$ cat src/rtl/id_ex_stage.sv
// ID/EX pipeline register with load-use hazard detection, flush-driven bubbles and a
// saturating count of the bubbles inserted by flushes and hazards.
module id_ex_stage #(
    parameter int XLEN  = 32,
    parameter int RA_W  = 5,
    parameter int CNT_W = 16
) (
    input  logic            clk,
    input  logic            rst,
    input  logic            id_valid,
    input  logic            id_RegWrite,
    input  logic            id_MemToReg,
    input  logic            id_MemRead,
    input  logic            id_MemWrite,
    input  logic [3:0]      id_ALUOp,
    input  logic [1:0]      id_ALUSrc,
    input  logic            id_RWsel,
    input  logic            id_Branch,
    input  logic            id_Jump,
    input  logic [XLEN-1:0] id_rs1_data,
    input  logic [XLEN-1:0] id_rs2_data,
    input  logic [XLEN-1:0] id_imm,
    input  logic [XLEN-1:0] id_pc,
    input  logic [RA_W-1:0] id_rs1,
    input  logic [RA_W-1:0] id_rs2,
    input  logic            id_uses_rs1,
    input  logic            id_uses_rs2,
    input  logic [RA_W-1:0] id_rd,
    input  logic            flush,
    output logic            stall,
    output logic            ex_valid,
    output logic            ex_RegWrite,
    output logic            ex_MemToReg,
    output logic            ex_MemRead,
    output logic            ex_MemWrite,
    output logic [3:0]      ex_ALUOp,
    output logic [1:0]      ex_ALUSrc,
    output logic            ex_RWsel,
    output logic            ex_Branch,
    output logic            ex_Jump,
    output logic [XLEN-1:0] ex_rs1_data,
    output logic [XLEN-1:0] ex_rs2_data,
    output logic [XLEN-1:0] ex_imm,
    output logic [XLEN-1:0] ex_pc,
    output logic [RA_W-1:0] ex_rs1,
    output logic [RA_W-1:0] ex_rs2,
    output logic [RA_W-1:0] ex_rd,
    output logic [CNT_W-1:0] bubble_cnt
);

    logic hazard;
    logic capture;

    // Load in EX whose result the ID instruction needs; x0 is never a real dependency.
    always_comb begin
        hazard = id_valid & ex_valid & ex_MemRead & (ex_rd != '0) &
                 ((id_uses_rs1 & (id_rs1 == ex_rd)) | (id_uses_rs2 & (id_rs2 == ex_rd)));
        capture = id_valid & ~hazard & ~flush;
    end

    // Reset already clears ex_valid, so the rst term only guarantees stall=0 while reset is held.
    assign stall = hazard & ~flush & ~rst;

    // NOTE: every register uses non-blocking assignment so all fields update together at the edge.
    always_ff @(posedge clk or posedge rst) begin
        if (rst) begin
            bubble_cnt <= '0;
        end else if ((flush | hazard) && (bubble_cnt != '1)) begin
            bubble_cnt <= bubble_cnt + 1'b1;
        end
    end

    // A bubble is simply the all-zero word; capture loads the ID word verbatim.
    always_ff @(posedge clk or posedge rst) begin
        if (rst) begin
            ex_valid    <= 1'b0;
            ex_RegWrite <= 1'b0;
            ex_MemToReg <= 1'b0;
            ex_MemRead  <= 1'b0;
            ex_MemWrite <= 1'b0;
            ex_ALUOp    <= '0;
            ex_ALUSrc   <= '0;
            ex_RWsel    <= 1'b0;
            ex_Branch   <= 1'b0;
            ex_Jump     <= 1'b0;
            ex_rs1_data <= '0;
            ex_rs2_data <= '0;
            ex_imm      <= '0;
            ex_pc       <= '0;
            ex_rs1      <= '0;
            ex_rs2      <= '0;
            ex_rd       <= '0;
        end else if (capture) begin
            ex_valid    <= 1'b1;
            ex_RegWrite <= id_RegWrite;
            ex_MemToReg <= id_MemToReg;
            ex_MemRead  <= id_MemRead;
            ex_MemWrite <= id_MemWrite;
            ex_ALUOp    <= id_ALUOp;
            ex_ALUSrc   <= id_ALUSrc;
            ex_RWsel    <= id_RWsel;
            ex_Branch   <= id_Branch;
            ex_Jump     <= id_Jump;
            ex_rs1_data <= id_rs1_data;
            ex_rs2_data <= id_rs2_data;
            ex_imm      <= id_imm;
            ex_pc       <= id_pc;
            ex_rs1      <= id_rs1;
            ex_rs2      <= id_rs2;
            ex_rd       <= id_rd;
        end else begin
            ex_valid    <= 1'b0;
            ex_RegWrite <= 1'b0;
            ex_MemToReg <= 1'b0;
            ex_MemRead  <= 1'b0;
            ex_MemWrite <= 1'b0;
            ex_ALUOp    <= '0;
            ex_ALUSrc   <= '0;
            ex_RWsel    <= 1'b0;
            ex_Branch   <= 1'b0;
            ex_Jump     <= 1'b0;
            ex_rs1_data <= '0;
            ex_rs2_data <= '0;
            ex_imm      <= '0;
            ex_pc       <= '0;
            ex_rs1      <= '0;
            ex_rs2      <= '0;
            ex_rd       <= '0;
        end
    end

endmodule

$ cat config.mk
export PLATFORM = ihp-sg13g2
export DESIGN_NAME = id_ex_stage
export DESIGN_NICKNAME = d
export VERILOG_FILES = /design/src/rtl/id_ex_stage.sv
export SDC_FILE = /design/constraint.sdc
export NUM_CORES = 1
export LEC_CHECK = 0
export BUFFER_PORTS_ARGS = -buffer_cell sg13g2_buf_4
export CAP_MARGIN = 20
export CELL_PAD_IN_SITES_DETAIL_PLACEMENT = 0
export CELL_PAD_IN_SITES_GLOBAL_PLACEMENT = 2
export CORE_MARGIN = 25
export CORE_UTILIZATION = 33
export CTS_CLUSTER_DIAMETER = 50
export DETAILED_ROUTE_END_ITERATION = 10
export HOLD_SLACK_MARGIN = 0.05
export PLACE_DENSITY_LB_ADDON = 0.25
export SYNTH_ARGS = -nofsm -noshare
export SYNTH_HDL_FRONTEND = slang
export SYNTH_SLANG_ARGS = --single-unit
export TNS_END_PERCENT = 100
$ cat constraint.sdc
create_clock -name clk -period 5.6 [get_ports clk]
set_clock_uncertainty 0.05 [all_clocks]
set_input_delay 0.56 -clock clk [delete_from_list [all_inputs] [get_ports clk]]
set_output_delay 0.56 -clock clk [all_outputs]
set_load 0.01 [all_outputs]
==> results by group, run 1 <==
Worst hold path
  • Hold Crit Start: bubble_cnt[3]
  • Worst Hold End: bubble_cnt[3]
  • Hold depth: 1
  • Class of the worst hold path: reg -> reg

Cells and area
  • Layout area overhead: 61.14%
  • Register area: 0.008475 mm2
  • Final core occ: 54.64%
  • Share of cells above drive strength 1: 45.66%
  • Fillers: 1,703
  • Layout net count: 1,003
  • Multi-input gate area: 0.002244 mm2
  • N_diodes: 0

Worst setup path
  • CP max FO: 8
  • FF-to-FF Start: ex_rd[0]
  • Reg2Reg Setup Slack: 3340 ps
  • Worst endpoint required time: 5800 ps
  • R2R depth: 12
  • Worst Path Class, Setup: reg -> reg
  • RR Endpoint: ex_pc[27]
  • Worst Setup Start Kind: register
  • CP Capture Type: register
  • Worst EP arrival: 2460 ps

Floorplan
  • Die Span Y: 231.8 um
  • Core area: 0.03215 mm2
  • Num rows: 47
  • I/O Pins: 336
  • Die width: 231.8 um
  • TAP cells: 0
  • Die ar.: 0.05371 mm2
  • Starting Density: 33.91%

Yosys
  • Synth Net Count: 582
  • Syn avg cell area: 25.95 um2
  • Seq/Total Area, Yosys: 77.75%
  • #FFs+latches synth: 173
  • Synth warn: 1
  • Synthesized instance count: 420
  • Post-Synthesis Cell Area: 0.01090 mm2
  • Synth cell types: 22

STA
  • Final Cycle Share: 40.38%
  • Slew Limit Fails: 0
  • # setup viols final: 0
  • Tmin final: 2261 ps
  • Worst setup slack after layout: 3339 ps
  • Fmax: 0.4422 GHz
  • Relative slew margins: 87.71%
  • RSZ-0062 raised after global routing: false
  • Final Hold Fails: 0
  • Worst slew pin tran: 308.1 ps
  • Setup TNS: 0 ps
  • Max-fanout violation count: 1

Drt
  • Metal3 Routed Length: 13.07 mm
  • 1st-pass router iterations: 4
  • Residual DRC count: 0
  • DR iter-0 viols: 125
  • Final wirelength: 30.77 mm
  • Metal2 wire length: 17.09 mm
  • Routed wl Metal4: 611 um
  • WL/cell: 36.12 um
  • Via count: 4,345
  • Mean number of vias per cell: 5.100
  • ANT nets after route: 0

GRT
  • GRT Metal3 Usage: 11.32%
  • Total GRT Usage: 7.569%
  • Global route overflow: 0
  • Largest net degree at the start of global routing: 17
  • Routing usage on Metal2: 19.85%
  • Metal4 Resource Use GR: 0%
  • Number of global-route vias before repair: 4,853
  • GRT busiest layer: Metal2
  • Initial antenna violation count: 0
  • First-pass GRT wire length: 43.28 mm

Power
  • P_leak: 1.083 uW
  • Max VDD drop: 1.851 mV
  • Power density cells: 185.9 mW/mm2

Clock network
  • Clock Sinks: 173
  • Hold-fix buffers, CTS: 0
  • Clock tree from TritonCTS: built
  • Clock root buffer: buf_8
  • Num CTS Buffers: 49
  • H-Tree Depth: 5
  • Clk slew on worst S/H paths: 30 ps
  • Clock Tree Buf Depth: 3
  • Post-CTS setup buffers: 0
  • Worst skew pair latency: 370 ps
  • Post-CTS sizing: 0

Run status
  • Status: complete, but fails checks
  • Violated checks: fanout limit

Run
  • Max cap viols: 0

Place
  • I/O Buffers: 335
  • HPWL Detailed: 26.02 mm
  • Post-Place Setup Slack: 2949 ps
  • Global placement routability congestion: 0.5858
-- power by group --
| group | switching, uW | internal (uW) |
|---|---|---|
| sequential | 28.6 | 1750 |
| clock | 395 | 854 |
| combinational | 88.6 | 145 |
-- final cells by class --
| cell class | instances | share of cell area, % |
|---|---|---|
| inverters | 3 | 0.09297 |
| multi-input cells | 225 | 12.78 |
| clock buffers | 49 | 8.563 |
| clock inverters | 13 | 0.4029 |
| repair buffers | 389 | 29.91 |
| flip-flops and latches | 173 | 48.25 |
-- registers in the layout, indices dropped and copies added, names as in the netlist, 2 cells and up --
signal / flops
bubble_cnt: 16
ex_ALUOp: 4
ex_ALUSrc: 2
ex_imm: 32
ex_pc: 32
ex_rd: 5
ex_rs1: 5
ex_rs1_data: 32
ex_rs2: 5
ex_rs2_data: 32
-- critical path, cell delays in order (launching register included) --
cell and delay [ps]:
dfrbpq_1 250, xor2_1 160, nor4_2 70, a22oi_1 230, nand2b_1 130, and3_1 180, buf_1 140, buf_1 160
buf_1 170, buf_1 160, buf_1 180, buf_1 170, and2_1 110
-- routing by layer --
layer   vias to the layer above  part of all wire (%)
Metal5                        -                     0
Metal3                       47                    42
Metal2                     1966                    56
Metal4                        0                   2.0
Metal1                     2332                     -
-- layout by cell type (no fill, tap or decap), types with 3 or more instances in the layout --
cell type  instances
buf_4            335
buf_1             54
nor4_1             3
xnor2_1           14
nand3_1            6
nand4_1            7
dfrbpq_1         173
buf_8             33
o21ai_1            5
buf_16            16
and2_1           159
nand2_1            7
and4_2             3
xor2_1            10
inv_1             16
-- cell usage after synthesis --
master,n,share of area [%]
buf_1,4,0.27
nand2_1,7,0.47
nand4_1,7,0.70
o21ai_1,5,0.42
and2_1,159,13
inv_1,3,0.15
and4_1,1,0.13
and3_1,2,0.23
a22oi_1,1,0.10
nand2b_1,2,0.17
mux2_1,1,0.17
xnor2_1,14,1.9
nor4_1,3,0.30
a21oi_1,1,0.083
and4_2,3,0.45
buf_2,15,1.2
nand3_1,6,0.50
nor4_2,1,0.20
xor2_1,10,1.3
a21oi_2,1,0.13
dfrbpq_1,173,78
a21o_1,1,0.12
-- kinds of logic after synthesis --
group / count (synthesis) / share of synthesized area, %
buf+inv: 22 / 1.664
simple gates: 191 / 16.38
mux: 1 / 0.1664
xor+xnor: 24 / 3.196
flops: 173 / 77.75
compound gates: 9 / 0.8485
-- through the flow --
stage          instance area [um2]  hold slack [ps]  total power (uW)  std cells
6_report                     17570            243.3              3265        852
5_1_grt                      17570            240.9              3366        852
4_1_cts                      17570            245.8              3295        852
3_5_place_dp                 15990            237.9              2034        790
3_3_place_gp                 15990            234.5              2031        790
2_1_floorplan                10900            244.3              1873        420
-- worst max path at each step --
stage | slack [ps] | cells past startpoint | start | to
2_1_floorplan | 1840 | 1 | rst | bubble_cnt[0]
3_3_place_gp | 3000 | 13 | id_rs1[4] | ex_pc[26]
3_5_place_dp | 2950 | 13 | id_rs1[4] | ex_pc[27]
4_1_cts | 3300 | 12 | ex_rd[0] | ex_pc[27]
5_1_grt | 3060 | 12 | ex_rd[0] | ex_rs2_data[24]
6_report | 3340 | 12 | ex_rd[0] | ex_pc[27]
(Power assumes the default switching activity.)
==> run 2, diff against run 1 <==
--- a/config.mk
+++ b/config.mk
@@ -10,7 +10,7 @@
 export CELL_PAD_IN_SITES_DETAIL_PLACEMENT = 0
 export CELL_PAD_IN_SITES_GLOBAL_PLACEMENT = 2
 export CORE_MARGIN = 25
-export CORE_UTILIZATION = 33
+export CORE_UTILIZATION = 28
 export CTS_CLUSTER_DIAMETER = 50
 export DETAILED_ROUTE_END_ITERATION = 10
 export HOLD_SLACK_MARGIN = 0.05
==> constraint.sdc (replaced) <==
create_clock -name clk -period 2 [get_ports clk]
set_clock_uncertainty 0.05 [all_clocks]
set_input_delay 0.2 -clock clk [delete_from_list [all_inputs] [get_ports clk]]
set_output_delay 0.2 -clock clk [all_outputs]
set_load 0.01 [all_outputs]
==> run 2 against run 1 <==
Net effect: the flow still finishes with violations (fanout limit); utilization down 1.4 points; total power rose to 2.9 times the previous value; final area up 15%; non-clock buffer count up 164; first-iteration DRC count up 52%; die area up 14%; via count up 15%; register-to-register slack worse by 3000 ps; highest routed layer unchanged.
==> results by group, run 2 (synthesis gave the netlist of run 1 again) <==
Run status
  • Status: complete, but fails checks
  • Violated checks: fanout limit

Power
  • Switching Power: 1489 uW
  • Sw frac: 15.90%
  • Comb power frac: 9.3%
  • Max VDD drop: 14.50 mV
  • Internal power: 7875 uW
  • Clock power frac: 37.4%
  • Power density cells: 463.6 mW/mm2
  • P_leak: 1.342 uW
  • Sequential power share: 53.3%

Worst setup path
  • Worst Path Class, Setup: in -> out
  • Worst EP arrival: 1560 ps
  • Worst Setup Start Kind: input port
  • Reg2Reg Setup Slack: 310 ps
  • CP Capture Type: primary output
  • R2R depth: 9
  • CP max FO: 4
  • Worst endpoint required time: 1750 ps

Clock network
  • Clock root buffer: buf_8
  • H-Tree Depth: 5
  • Clock Tree Buf Depth: 3
  • Post-CTS setup buffers: 0
  • Clock tree from TritonCTS: built
  • Clock Sinks: 173
  • Worst skew pair latency: 380 ps
  • Num CTS Buffers: 49
  • Clk slew on worst S/H paths: 30 ps

GRT
  • Largest net degree at the start of global routing: 17
  • Number of global-route vias before repair: 5,604
  • First-pass GRT wire length: 48.41 mm
  • Global route overflow: 0
  • Initial antenna violation count: 0
  • Total GRT Usage: 7.300%

Floorplan
  • TAP cells: 0
  • I/O Pins: 336
  • Core area: 0.03794 mm2
  • Num rows: 51
  • Die Span Y: 247.3 um
  • Die width: 247.3 um
  • Starting Density: 28.73%
  • Die ar.: 0.06116 mm2

Drt
  • Routed wl Metal4: 354 um
  • WL/cell: 33.23 um
  • Mean number of vias per cell: 4.912
  • Via count: 4,991
  • Residual DRC count: 0
  • 1st-pass router iterations: 4
  • Metal2 wire length: 19.85 mm
  • Metal3 Routed Length: 13.56 mm
  • Final wirelength: 33.77 mm
  • DR iter-0 viols: 190
  • ANT nets after route: 0

Cells and area
  • Commonest cells after routing, fill and taps aside: 335 x buf_4, 173 x dfrbpq_1, 159 x and2_1
  • Layout net count: 1,167
  • N_diodes: 0
  • Final core occ: 53.25%
  • Commonest non-fill, non-tap cell in the layout: buf_4
  • Layout area overhead: 85.34%
  • Share of cells above drive strength 1: 38.78%

STA
  • Final Cycle Share: 90.31%
  • Max-fanout violation count: 1
  • RSZ-0062 raised after global routing: false
  • Worst slew pin tran: 415.7 ps
  • # setup viols final: 0
  • Final Hold Fails: 0
  • Setup TNS: 0 ps
  • Fmax: 0.5537 GHz
  • Relative slew margins: 83.42%
  • Slew Limit Fails: 0
  • Tmin final: 1806 ps

Place
  • I/O Buffers: 335
  • HPWL Detailed: 26.70 mm
  • Global placement routability congestion: 0.5881

Run
  • Max cap viols: 0

Worst hold path
  • Class of the worst hold path: in -> async
==> run 2: cell types whose count changed in the layout (fill, tap and decap cells not counted), sizes merged <==
cell / previous run / this run
dlygate4sd3: 0 / 156
buf: 438 / 446
==> run 2: final timing paths <==
check                         startpoint              end
max                            id_rs2[2]            stall
min                                  rst  ex_rs2_data[24]
max reg2reg                     ex_rd[0]        ex_pc[27]
min reg2reg                bubble_cnt[3]    bubble_cnt[3]
max in group asynchronous            rst        ex_pc[11]
min in group clk                   flush   bubble_cnt[15]
==> run 2: final cells by class <==
cell class	instances	area, um2
multi-input cells	225	2255
clock inverters	13	70.76
fillers	1969	17740
clock buffers	49	1504
inverters	3	18.14
repair buffers	553	7880
flip-flops and latches	173	8475
==> run 2: what timing repair did <==
action,CTS,global route
hold buffers,156,0
hold endpoints to repair,156,0
endpoints found under the setup margin,0,8
resized for setup,0,1
==> run 2: metal layers <==
layer   global-route usage (%)  up-vias  share of wire, %
Metal1                       -     2653                 -
Metal5                       0        -                 0
Metal2                   19.55     2310                59
Metal3                   10.47       28                40
Metal4                  0.1687        0               1.0
==> run 2: per-stage QoR <==
| step | power [uW] | instances | area [um2] | setup WS [ps] | hold slack (ps) |
|---|---|---|---|---|---|
| floorplan | 5220 | 420 | 10900 | 45.97 | 236.5 |
| global placement | 5696 | 798 | 16070 | 344.3 | 234.7 |
| detailed placement | 5710 | 798 | 16070 | 248.0 | 247.7 |
| CTS | 9450 | 1016 | 20190 | 202.3 | 69.42 |
| global route | 9681 | 1016 | 20200 | 28.70 | 68.70 |
| finish | 9366 | 1016 | 20200 | 193.8 | 81.99 |
==> run 2: worst max-delay path, stage by stage <==
cell           delay, ps
dlygate4sd3_1        360
buf_4                 80
xor2_1                90
nor4_1               180
a22oi_1              120
buf_1                120
nor4_1               220
buf_4                170
==> run 2: power by group through the flow <==
stage	Combinational (uW)	Sequential, uW	Clock, uW
after floorplan	159	5060	0
after global placement	673	5020	0
after detailed placement	681	5030	0
after CTS	885	4990	3570
after global routing	936	5000	3740
final	871	4990	3500
